**config.mk**
```make
export PLATFORM = asap7
export DESIGN_NAME = control_sequencer_flat
export DESIGN_NICKNAME = d
export VERILOG_FILES = /design/src/rtl/control_sequencer_if.sv /design/src/rtl/control_sequencer.sv /design/src/flat_wrapper.sv
export SDC_FILE = /design/constraint.sdc
export NUM_CORES = 1
export LEC_CHECK = 0
export ABC_AREA = 1
export BUFFER_PORTS_ARGS = -buffer_cell BUFx4_ASAP7_75t_R
export CORE_MARGIN = 1
export CORE_UTILIZATION = 43
export CORNER = BC
export DETAILED_ROUTE_END_ITERATION = 7
export GPL_TIMING_DRIVEN = 0
export PLACE_DENSITY = 0.82
export SYNTH_ARGS = -nofsm -noshare
export SYNTH_HDL_FRONTEND = slang
export SYNTH_SLANG_ARGS = --single-unit
export TNS_END_PERCENT = 50
```
**constraint.sdc**
```tcl
# times in ps, capacitances in fF
create_clock -name clock -period 235 [get_ports clock]
set_clock_uncertainty 15 [all_clocks]
set_input_delay 11.75 -clock clock [delete_from_list [all_inputs] [get_ports clock]]
set_output_delay 11.75 -clock clock [all_outputs]
set_load 2 [all_outputs]
```
**src/rtl/control_sequencer_if.sv**
```systemverilog
// Bundle between the LEGv8 control sequencer, instruction/data memory handshakes and decoder bank.
// The sequencer owns the master side; memories/decoder/datapath sit on the slave side.
interface control_sequencer_if;
   logic        run;
   logic [31:0] instr_in;
   logic        imem_ack;
   logic        imem_req;
   logic        dmem_ready;
   logic [30:0] dec_cw;
   logic [1:0]  dec_next;
   logic [63:0] dec_k;
   logic [31:0] ir;
   logic [1:0]  state;
   logic [30:0] controlword;
   logic [63:0] K;
   logic        retire;
   logic        fault;

   modport master (
      input  run, instr_in, imem_ack, dmem_ready, dec_cw, dec_next, dec_k,
      output imem_req, ir, state, controlword, K, retire, fault
   );

   modport slave (
      output run, instr_in, imem_ack, dmem_ready, dec_cw, dec_next, dec_k,
      input  imem_req, ir, state, controlword, K, retire, fault
   );
endinterface

```
**src/rtl/control_sequencer.sv**
```systemverilog
// Multi-cycle LEGv8 control sequencer: fetch into ir, step the decoder bank, and gate the
// controlword so nothing is written or steered while fetching, stalled on memory, or faulted.
module control_sequencer #(
   parameter int TIMEOUT   = 16,
   parameter int MAX_STEPS = 4
) (
   input  logic                 clock,
   input  logic                 reset,
   control_sequencer_if.master  bus
);
   localparam int TW = $clog2(TIMEOUT + 1);
   localparam int SW = $clog2(MAX_STEPS + 1);
   localparam logic [TW-1:0] TOUT_LAST = TW'(TIMEOUT - 1);
   localparam logic [SW-1:0] STEP_LAST = SW'(MAX_STEPS - 1);

   typedef enum logic [1:0] {FETCH, EXEC, FAULT} fsm_t;

   fsm_t          fsm_reg;
   logic [31:0]   ir_reg;
   logic [1:0]    state_reg;
   logic [SW-1:0] step_reg;
   logic [TW-1:0] tout_reg;

   logic mem_op;
   logic stall;

   assign mem_op = bus.dec_cw[7] | bus.dec_cw[6];
   assign stall  = (fsm_reg == EXEC) && mem_op && !bus.dmem_ready;

   always_ff @(posedge clock or negedge reset) begin
      if (!reset) begin
         fsm_reg   <= FETCH;
         ir_reg    <= '0;
         state_reg <= '0;
         step_reg  <= '0;
         tout_reg  <= '0;
      end else begin
         case (fsm_reg)
            FETCH: begin
               if (!bus.run) begin
                  tout_reg <= '0;
               end else if (bus.imem_ack) begin
                  ir_reg    <= bus.instr_in;
                  state_reg <= '0;
                  step_reg  <= '0;
                  tout_reg  <= '0;
                  fsm_reg   <= EXEC;
               end else if (tout_reg == TOUT_LAST) begin
                  fsm_reg <= FAULT;
               end else begin
                  tout_reg <= tout_reg + 1'b1;
               end
            end
            EXEC: begin
               // A memory stall freezes the step: it neither advances state nor uses up a step.
               if (!stall) begin
                  if (bus.dec_next == 2'b00) begin
                     state_reg <= '0;
                     fsm_reg   <= FETCH;
                  end else if (step_reg == STEP_LAST) begin
                     fsm_reg <= FAULT;
                  end else begin
                     state_reg <= bus.dec_next;
                     step_reg  <= step_reg + 1'b1;
                  end
               end
            end
            FAULT: ;
            default: fsm_reg <= FAULT;
         endcase
      end
   end

   // Outputs derive from the asynchronously reset FSM, so a reset mid-EXEC zeroes them at once.
   always_comb begin
      bus.controlword = '0;
      bus.K           = '0;
      bus.retire      = 1'b0;
      if (fsm_reg == EXEC) begin
         bus.K = bus.dec_k;
         if (stall) begin
            bus.controlword = {2'b00, bus.dec_cw[28:9], 2'b00, bus.dec_cw[6:0]};
         end else begin
            bus.controlword = bus.dec_cw;
            bus.retire      = (bus.dec_next == 2'b00);
         end
      end
   end

   assign bus.imem_req = reset && (fsm_reg == FETCH) && bus.run;
   assign bus.fault    = (fsm_reg == FAULT);
   assign bus.ir       = ir_reg;
   assign bus.state    = state_reg;
endmodule

```
**src/flat_wrapper.sv**
```systemverilog
// flat-port wrapper written by rule: the top's interface ports become plain ports
module control_sequencer_flat 
#(
   parameter int TIMEOUT   = 16,
   parameter int MAX_STEPS = 4
)
  (clock, reset, bus_run, bus_instr_in, bus_imem_ack, bus_dmem_ready, bus_dec_cw, bus_dec_next, bus_dec_k, bus_imem_req, bus_ir, bus_state, bus_controlword, bus_K, bus_retire, bus_fault);
  control_sequencer_if bus_i ();
  input  logic clock;
  input  logic reset;
  input wire logic [$bits(bus_i.run)-1:0] bus_run;
  input wire logic [$bits(bus_i.instr_in)-1:0] bus_instr_in;
  input wire logic [$bits(bus_i.imem_ack)-1:0] bus_imem_ack;
  input wire logic [$bits(bus_i.dmem_ready)-1:0] bus_dmem_ready;
  input wire logic [$bits(bus_i.dec_cw)-1:0] bus_dec_cw;
  input wire logic [$bits(bus_i.dec_next)-1:0] bus_dec_next;
  input wire logic [$bits(bus_i.dec_k)-1:0] bus_dec_k;
  output wire logic [$bits(bus_i.imem_req)-1:0] bus_imem_req;
  output wire logic [$bits(bus_i.ir)-1:0] bus_ir;
  output wire logic [$bits(bus_i.state)-1:0] bus_state;
  output wire logic [$bits(bus_i.controlword)-1:0] bus_controlword;
  output wire logic [$bits(bus_i.K)-1:0] bus_K;
  output wire logic [$bits(bus_i.retire)-1:0] bus_retire;
  output wire logic [$bits(bus_i.fault)-1:0] bus_fault;
  assign bus_i.run = bus_run;
  assign bus_i.instr_in = bus_instr_in;
  assign bus_i.imem_ack = bus_imem_ack;
  assign bus_i.dmem_ready = bus_dmem_ready;
  assign bus_i.dec_cw = bus_dec_cw;
  assign bus_i.dec_next = bus_dec_next;
  assign bus_i.dec_k = bus_dec_k;
  assign bus_imem_req = bus_i.imem_req;
  assign bus_ir = bus_i.ir;
  assign bus_state = bus_i.state;
  assign bus_controlword = bus_i.controlword;
  assign bus_K = bus_i.K;
  assign bus_retire = bus_i.retire;
  assign bus_fault = bus_i.fault;
  control_sequencer #(.TIMEOUT(TIMEOUT), .MAX_STEPS(MAX_STEPS)) u_core (.clock(clock), .reset(reset), .bus(bus_i));
endmodule
```
---- Word-level counts from Yosys, hierarchy flattened ----
Cells that the tools add are included.
word-level totals
  register bits ........................... 44
  logic and storage cells ................. 62
  input port bits ......................... 134
operators by class
  $add $sub $neg .......................... 2
  bitwise logic cells ..................... 2
  equality and inequality tests ........... 13
  multiplexer cells ....................... 27
  reductions and logical operators ........ 13
operator list
  kind                                                 count
  2-to-1 mux 64 bit                                    1
  2-to-1 mux 31 bit                                    2
  2-to-1 mux 2 bit                                     11
  2-to-1 mux 3 bit                                     5
  2-to-1 mux 5 bit                                     3
  != test 2 bit, second input constant                 5
  AND reduction 5 bit                                  2
  != test 3 bit, second input constant                 3
  case mux 2 bit (3 select lines)                      1
  case mux 3 bit (2 select lines)                      1
  AND reduction 6 bit                                  1
  adder 5 x 1 -> 5 bit, second input constant          1
  equality test 5 x 4 -> 1 bit, second input constant  1
  logical AND 1 bit                                    4
  logical NOT 2 bit                                    2
  case mux 2 bit (2 select lines)                      1
  adder 3 x 1 -> 3 bit, second input constant          1
  equality test 3 x 2 -> 1 bit, second input constant  1
  != test 3 x 2 -> 1 bit, second input constant        1
  AND reduction 3 bit                                  1
  equality test 2 x 1 -> 1 bit, second input constant  1
  equality test 2 bit, second input constant           1
  2-to-1 mux 1 bit                                     2
  AND reduction 2 bit                                  1
  other kinds (4)                                      4

---- Longest topological paths before layout ----
Gate-level depths: netlist of the first run.
  depth in word-level cells ............... 5
  depth in mapped cells ................... 9
  mapped depth without buffers ............ 8

---- Worst setup path after synthesis of the first run ----
No wires, ideal clock.
  path type ............................... reg2reg
  from .................................... register u_core.fsm_reg[0]
  to ...................................... register u_core.ir_reg[13], in the netlist u_core.bus.ir[13]
  setup slack ............................. 49.6 ps
  library setup time ...................... 14.6 ps
  buffers on the path ..................... 3
  clock period less this slack ............ 185.4 ps
  stages on the path, launching flop included .. 8
  data arrival time ....................... 155.8 ps
  cell sequence ........................... DFFASRHQNx1 BUFx6f INVx4 OR4x1 BUFx6f BUFx6f NAND2x1 OA21x2
between the ends
  word-level cells in the longest chain between the ends .. 2
RTL lines
  item                                  line                     RTL
  start, declared                       control_sequencer.sv:18  fsm_t fsm_reg;
  start signal, assigned                control_sequencer.sv:32  fsm_reg <= FETCH;
  start signal, assigned                control_sequencer.sv:47  fsm_reg <= EXEC;
  start signal, assigned                control_sequencer.sv:49  fsm_reg <= FAULT;
  logical NOT 2 bit                     control_sequencer.sv:38  case (fsm_reg)
  AND reduction 3 bit (no source line)  --
  end signal, assigned                  control_sequencer.sv:43  ir_reg <= bus.instr_in;
  end, declared                         control_sequencer.sv:19  logic [31:0] ir_reg;
Every way passes these cells.
A chain may end at the register's enable or synchronous reset.

---- Final worst setup path of the first run ----
  from .................................... register u_core.fsm_reg[0]
  to ...................................... output bus_controlword[8]
between the ends
  word-level cells in the longest chain between the ends .. 5
RTL lines
  item                              line                                              RTL
  equality test 2 x 1 -> 1 bit (*)  control_sequencer.sv:28, control_sequencer.sv:79
  logical AND 1 bit (2 in series)   control_sequencer.sv:28                           assign stall = (fsm_reg == EXEC) && mem_op && !bus.dmem_ready;
  2-to-1 mux 31 bit                 control_sequencer.sv:81                           if (stall) begin
  2-to-1 mux 31 bit (*)             control_sequencer.sv:79                           if (fsm_reg == EXEC) begin
  end, declared                     flat_wrapper.sv:21                                output wire logic [$bits(bus_i.controlword)-1:0] bus_controlword;
Every way passes the cells marked *; elsewhere a longest branch is shown, timed or not.

==> results of run 1 <==
==> stage by stage <==
stage / TNS, ps / hold WS [ps] / instance area (µm²)
after global routing: -49.38 / 1.981 / 84.59
after detailed placement: 0 / 13.31 / 76.05
after global placement: 0 / 12.82 / 76.05
after CTS: 0 / 1.426 / 84.40
final: 0 / 1.961 / 84.59
after floorplan: 0 / -20.15 / 46.85
==> cell families after synthesis <==
| group | after synthesis | share of synthesized area [%] |
|---|---|---|
| DFF | 44 | 37.09 |
| and+or+nand+nor | 185 | 37.61 |
| other | 1 | 0.09728 |
| AOI/OAI and AO/OA | 57 | 13.78 |
| buffers and inverters | 87 | 11.41 |
==> cell type report <==
class / count / area [µm²]
inverters: 58 / 2.610
repair buffers: 369 / 34.63
tie cells: 44 / 1.925
multi-input cells: 242 / 23.11
well taps: 74 / 2.158
clock inverters: 1 / 0.08748
clock buffers: 6 / 0.5978
fillers: 448 / 16.83
plain buffers: 29 / 2.799
flip-flops and latches: 44 / 16.68
==> layer usage <==
layer	part of all wire (%)	global-route usage, %	vias up
M4	18	7.324	129
M2	30	29.39	2630
M7	0	0	-
M3	45	28.64	554
M1	-	-	1998
M5	7.1	5.417	0
M6	0	0	0
==> report_power, final <==
group / internal (mW) / total [mW] / switching, mW
logic: 0.936 / 1.76 / 0.826
registers: 0.482 / 0.597 / 0.114
clock network: 0.0608 / 0.154 / 0.0932
total: 1.48 / 2.51 / 1.03
==> worst min-delay path: stages <==
cell,delay [ps]
BUFx2,10
BUFx4,18
NOR2x1,8
OAI21x1,7
NAND2x1,10
OAI21x1,7
==> cells in the final DEF, fill, tap and decap left out, types with 4 or more instances in the layout <==
cell         instances
OA211x2              4
INVx1               55
AOI21x1             10
NAND2x1             55
BUFx2              123
BUFx6f               5
NOR2x1              19
OA21x2              33
NOR3x1               5
DFFASRHQNx1         44
BUFx3                4
OAI21x1              8
BUFx4              265
TIEHIx1             44
AND3x1              98
BUFx4f               6
==> timing repair <==
item / in CTS / in global routing
endpoints found under the hold margin: 81 / 0
endpoints found under the setup margin: 50 / 54
hold buffers: 104 / 0
gates resized for setup: 6 / 7
==> worst paths after layout <==
| kind | depth (start not counted) | slack, ps | end |
|---|---|---|---|
| max | 6 | 4 | bus_controlword[8] |
| min | 6 | 2 | u_core.fsm_reg[1] |
| max reg2reg | 8 | 16 | u_core.bus.ir[28] |
| min reg2reg | 1 | 22 | u_core.step_reg[2] |
| max in group asynchronous | 3 | 165 | u_core.bus.ir[4] |
| min in group asynchronous | 3 | 5 | u_core.bus.ir[16] |
==> impl_metrics.env, run 1 <==
export IMPL_cts_made_buffers=5
export IMPL_worstPathArrival_ps=205
export IMPL_diodes=0
export IMPL_clk_latency_ps=41
export IMPL_drv_cap=0
export IMPL_drc=0
export IMPL_first_pass_iters=4
export IMPL_synth_area_leader_cell="DFFASRHQNx1"
export IMPL_final_setup_worst_slack_ps=3.732
export IMPL_cp_required_ps=208
export IMPL_seq_area_frac_synth_pct=37.09
export IMPL_endpoint_kind="primary output"
export IMPL_cts_buffer_depth=2
export IMPL_postRouteWirelength_um=1811
export IMPL_grt_pass1_vias=5194
export IMPL_dpl_worst_slack_ps=38.89
export IMPL_hold_start="bus_imem_ack"
export IMPL_core_area_um2=101.4
export IMPL_synth_main_ff_cell="DFFASRHQNx1"
export IMPL_hold_class="in2reg"
export IMPL_vias_per_cell=6.126
export IMPL_yosysTopAreaCellShare_pct=37.09
export IMPL_ys_top_cells_by_count="98 x AND3x1, 55 x INVx1, 55 x NAND2x1"
export IMPL_crit_buf_inv=4
export IMPL_syn2layout_area_growth_pct=88.13
export IMPL_wl_m2_um=547
export IMPL_cts_clk_slew_worst_paths_ps=31
export IMPL_peakVddDrop_v=0.009285
export IMPL_synth_area_um2=44.97
export IMPL_post_drt_wl_per_cell_um=2.089
export IMPL_yosys_warnings=1
export IMPL_worst_pin_slew_ps=147.8
export IMPL_finalNetCount=927
export IMPL_ant_nets=0
export IMPL_portBuffers=265
export IMPL_synth_cells=374
export IMPL_yosysUniqueCellTypes=24
export IMPL_crit_path_start="u_core.fsm_reg[0]"
export IMPL_outcome="complete, no violations"
export IMPL_path_max_fanout=9
export IMPL_postSynthAreaPerCell_um2=0.1202
export IMPL_grt_max_degree=45
export IMPL_rsz0062_at_grt="yes"
export IMPL_largest_reg_flops=32
export IMPL_tritoncts="built"
export IMPL_critical_path_max_stage_delay_ps=47
export IMPL_die_h_um=12.23
export IMPL_drv_slew=0
export IMPL_synth_area_top_cells="DFFASRHQNx1 37%, AND3x1 19%, NAND2x1 11%"
export IMPL_r2r_start="u_core.fsm_reg[0]"
export IMPL_grt_overflow_total=0
export IMPL_io_pins=266
export IMPL_dp_hpwl_um=1311
export IMPL_path_cells="BUFx6f > INVx4 > NAND2x1 > INVx2 > OA211x2 > BUFx4"
export IMPL_relSlewSlack_pct=53.83
export IMPL_start_kind="register"
export IMPL_async_reset_ff_share_pct=100.0
export IMPL_cts_setup_buffers=0
export IMPL_ys_seq_elements=44
export IMPL_setup_viol=0
export IMPL_drt_iter0_drc=76
export IMPL_leakagePower_nw=53.11
export IMPL_pwr_density_cell_nw_per_um2=29700
export IMPL_cts_sinks=44
export IMPL_grt_usage_pct=14.41
export IMPL_place_gp_congestion=0.5578
export IMPL_finalPower_mw=2.512
export IMPL_grt_pass1_wl_um=2740
export IMPL_dp_cells=756
export IMPL_final_min_clock_period_ps=231.3
export IMPL_stdcell_count=867
export IMPL_dieArea_um2=149.5
export IMPL_fin_crit_sh_pct=98.41
export IMPL_m4_length_um=317
export IMPL_route_m3_wl_um=818
export IMPL_ctsRootBufferMaster="BUFx2"
export IMPL_die_w_um=12.23
export IMPL_slowest_stage="DFFASRHQNx1"
export IMPL_timing_fmax_ghz=4.324
export IMPL_path_class="reg2out"
export IMPL_route_vias_total=5311
export IMPL_drive_above_1_share_pct=56.49
export IMPL_cp_top_family="buffers and inverters"
export IMPL_synth_most_common_cell="AND3x1"
export IMPL_start_util_pct=44.34
export IMPL_finish_utilization_pct=83.41
export IMPL_num_rows=37
export IMPL_htree_levels=2
export IMPL_finalHoldViolations=0
(Power assumes the default switching activity.)
==> run 2: changes to the inputs <==
--- a/config.mk
+++ b/config.mk
@@ -8,11 +8,12 @@
 export ABC_AREA = 1
 export BUFFER_PORTS_ARGS = -buffer_cell BUFx4_ASAP7_75t_R
 export CORE_MARGIN = 1
-export CORE_UTILIZATION = 43
+export CORE_UTILIZATION = 44
 export CORNER = BC
+export CTS_BUF_LIST = BUFx8_ASAP7_75t_R
 export DETAILED_ROUTE_END_ITERATION = 7
 export GPL_TIMING_DRIVEN = 0
-export PLACE_DENSITY = 0.82
+export PLACE_DENSITY = 0.84
 export SYNTH_ARGS = -nofsm -noshare
 export SYNTH_HDL_FRONTEND = slang
 export SYNTH_SLANG_ARGS = --single-unit
==> run 2 against run 1 <==
Design area fell by 2.6%. Via count down 3.5%. Hold slack worse by 0.24 ps. Register-to-register slack better by 17 ps. Total power is 2.9% lower. Die area fell by 1.9%. Non-clock buffer count decreased by 35. Utilization is 1.3 points lower. Combinational power is 8% lower. Routed wire length down 4.1%. Critical path type unchanged. Critical endpoint is now bus_K[56]. Highest routed layer unchanged.
==> impl_metrics.env, run 2 (synthesis results as in run 1) <==
export IMPL_grt_max_degree=45
export IMPL_wl_m2_um=524
export IMPL_cp_required_ps=208
export IMPL_nFillCells=458
export IMPL_drive_above_1_share_pct=54.55
export IMPL_syn2layout_area_growth_pct=83.17
export IMPL_drc=0
export IMPL_vias_per_cell=6.151
export IMPL_multiInputGateArea_um2=23.11
export IMPL_route_vias_total=5124
export IMPL_htree_levels=2
export IMPL_finalHoldViolations=0
export IMPL_stdcell_count=833
export IMPL_ctsRootBufferMaster="BUFx8"
export IMPL_fin_crit_sh_pct=97.22
export IMPL_pwr_density_cell_nw_per_um2=29620
export IMPL_worstPathArrival_ps=202
export IMPL_finalNetCount=892
export IMPL_setup_viol=0
export IMPL_hold_class="in2reg"
export IMPL_leakagePower_nw=51.60
export IMPL_clk_latency_ps=38
export IMPL_final_cell_mix="265 x BUFx4, 98 x AND3x1, 86 x BUFx2"
export IMPL_cts_clk_slew_worst_paths_ps=15
export IMPL_grt_pass1_vias=4914
export IMPL_final_min_clock_period_ps=228.5
export IMPL_cts_buffer_depth=2
export IMPL_place_gp_congestion=0.5916
export IMPL_rsz0062_at_grt="no"
export IMPL_io_pins=266
export IMPL_cts_sinks=44
export IMPL_start_kind="register"
export IMPL_outcome="complete, no violations"
export IMPL_dp_hpwl_um=1323
export IMPL_path_max_fanout=10
export IMPL_first_pass_iters=3
export IMPL_cts_made_buffers=5
export IMPL_relSlewSlack_pct=51.68
export IMPL_grt_usage_pct=13.95
export IMPL_endpoint_kind="primary output"
export IMPL_tritoncts="built"
export IMPL_grt_overflow_total=0
export IMPL_worst_pin_slew_ps=154.6
export IMPL_drt_iter0_drc=76
export IMPL_peakVddDrop_v=0.009473
export IMPL_diodes=0
export IMPL_num_rows=37
export IMPL_dp_cells=756
export IMPL_final_common_cell="BUFx4"
export IMPL_largest_reg_flops=32
export IMPL_ant_nets=0
export IMPL_start_util_pct=44.81
export IMPL_totalNegativeSetupSlack_ps=0
export IMPL_drv_cap=0
export IMPL_postRouteWirelength_um=1736
export IMPL_dieArea_um2=146.6
export IMPL_core_area_um2=100.3
export IMPL_post_drt_wl_per_cell_um=2.084
export IMPL_route_m3_wl_um=801
export IMPL_die_w_um=12.11
export IMPL_path_class="reg2out"
export IMPL_m4_length_um=287
export IMPL_portBuffers=265
export IMPL_timing_fmax_ghz=4.377
export IMPL_die_h_um=12.11
export IMPL_drv_slew=0
export IMPL_grt_pass1_wl_um=2609
export IMPL_final_seq_area_um2=16.68
run 2: cell types whose count changed in the layout (fill, tap and decap cells not counted):
cell,previous run,this run
BUFx12,1,0
BUFx2,123,86
BUFx3,4,7
BUFx4f,6,0
BUFx8,0,6
INVx3,0,1
INVx4,2,1
INVx5,0,1
run 2: metrics by stage:
step	utilization, %	hold slack [ps]	setup slack [ps]	total power, mW	area [µm²]
4_1_cts	82.07	1.526	0.9078	2.415	82.35
5_1_grt	82.08	0.9725	0.7507	2.509	82.36
2_1_floorplan	-	-20.15	49.59	1.569	46.85
3_3_place_gp	75.79	13.49	40.21	2.137	76.05
6_report	82.08	1.717	6.527	2.439	82.36
3_5_place_dp	75.79	14.22	37.80	2.158	76.05
run 2: final timing paths:
kind	from	end	slack, ps	cells past startpoint
worst max-delay path	u_core.fsm_reg[0]	bus_K[56]	7	6
worst min-delay path	bus_instr_in[30]	u_core.bus.ir[30]	2	4
worst max register to register	u_core.fsm_reg[1]	u_core.bus.ir[8]	34	7
worst min register to register	u_core.step_reg[2]	u_core.step_reg[2]	22	1
max in group asynchronous	reset	u_core.bus.ir[14]	157	3
min in group asynchronous	reset	u_core.bus.ir[19]	10	3
run 2: critical path: stages (launching register included):
cell,delay [ps]
DFFASRHQNx1,42
BUFx6f,19
INVx4,11
BUFx3,23
BUFx2,27
AND3x1,21
BUFx4,19
run 2: repair_timing:
| item | 4_1_cts | 5_1_grt |
|---|---|---|
| gates cloned | 0 | 0 |
| hold endpoints to repair | 80 | 0 |
| endpoints found under the setup margin | 8 | 45 |
| pin swaps | 0 | 0 |
| hold buffers | 69 | 0 |
| setup buffers | 0 | 0 |
| gates resized for setup | 3 | 1 |
run 2: layout make-up:
type                            count  area share, %
Buffer                             29          3.133
Clock buffer                        6          1.275
Clock inverter                      2         0.2124
Inverter                           58          3.169
Multi-Input combinational cell    242          28.06
Sequential cell                    44          20.25
Tap cell                           74          2.620
Tie cell                           44          2.337
Timing Repair Buffer              334          38.94
run 2: power by group:
part / internal, mW / switching (mW) / total (mW)
combinational: 0.828 / 0.787 / 1.62
sequential: 0.485 / 0.113 / 0.598
clock: 0.121 / 0.105 / 0.227
total: 1.43 / 1.01 / 2.44
run 2: layer usage:
layer  track usage [%]  part of all wire (%)  vias to the layer above
M3               28.40                    46                      516
M2               27.71                    30                     2555
M5               5.282                   7.0                        0
M7                   0                     0                        -
M4               7.052                    17                      124
M1                   -                     -                     1929
M6                   0                     0                        0
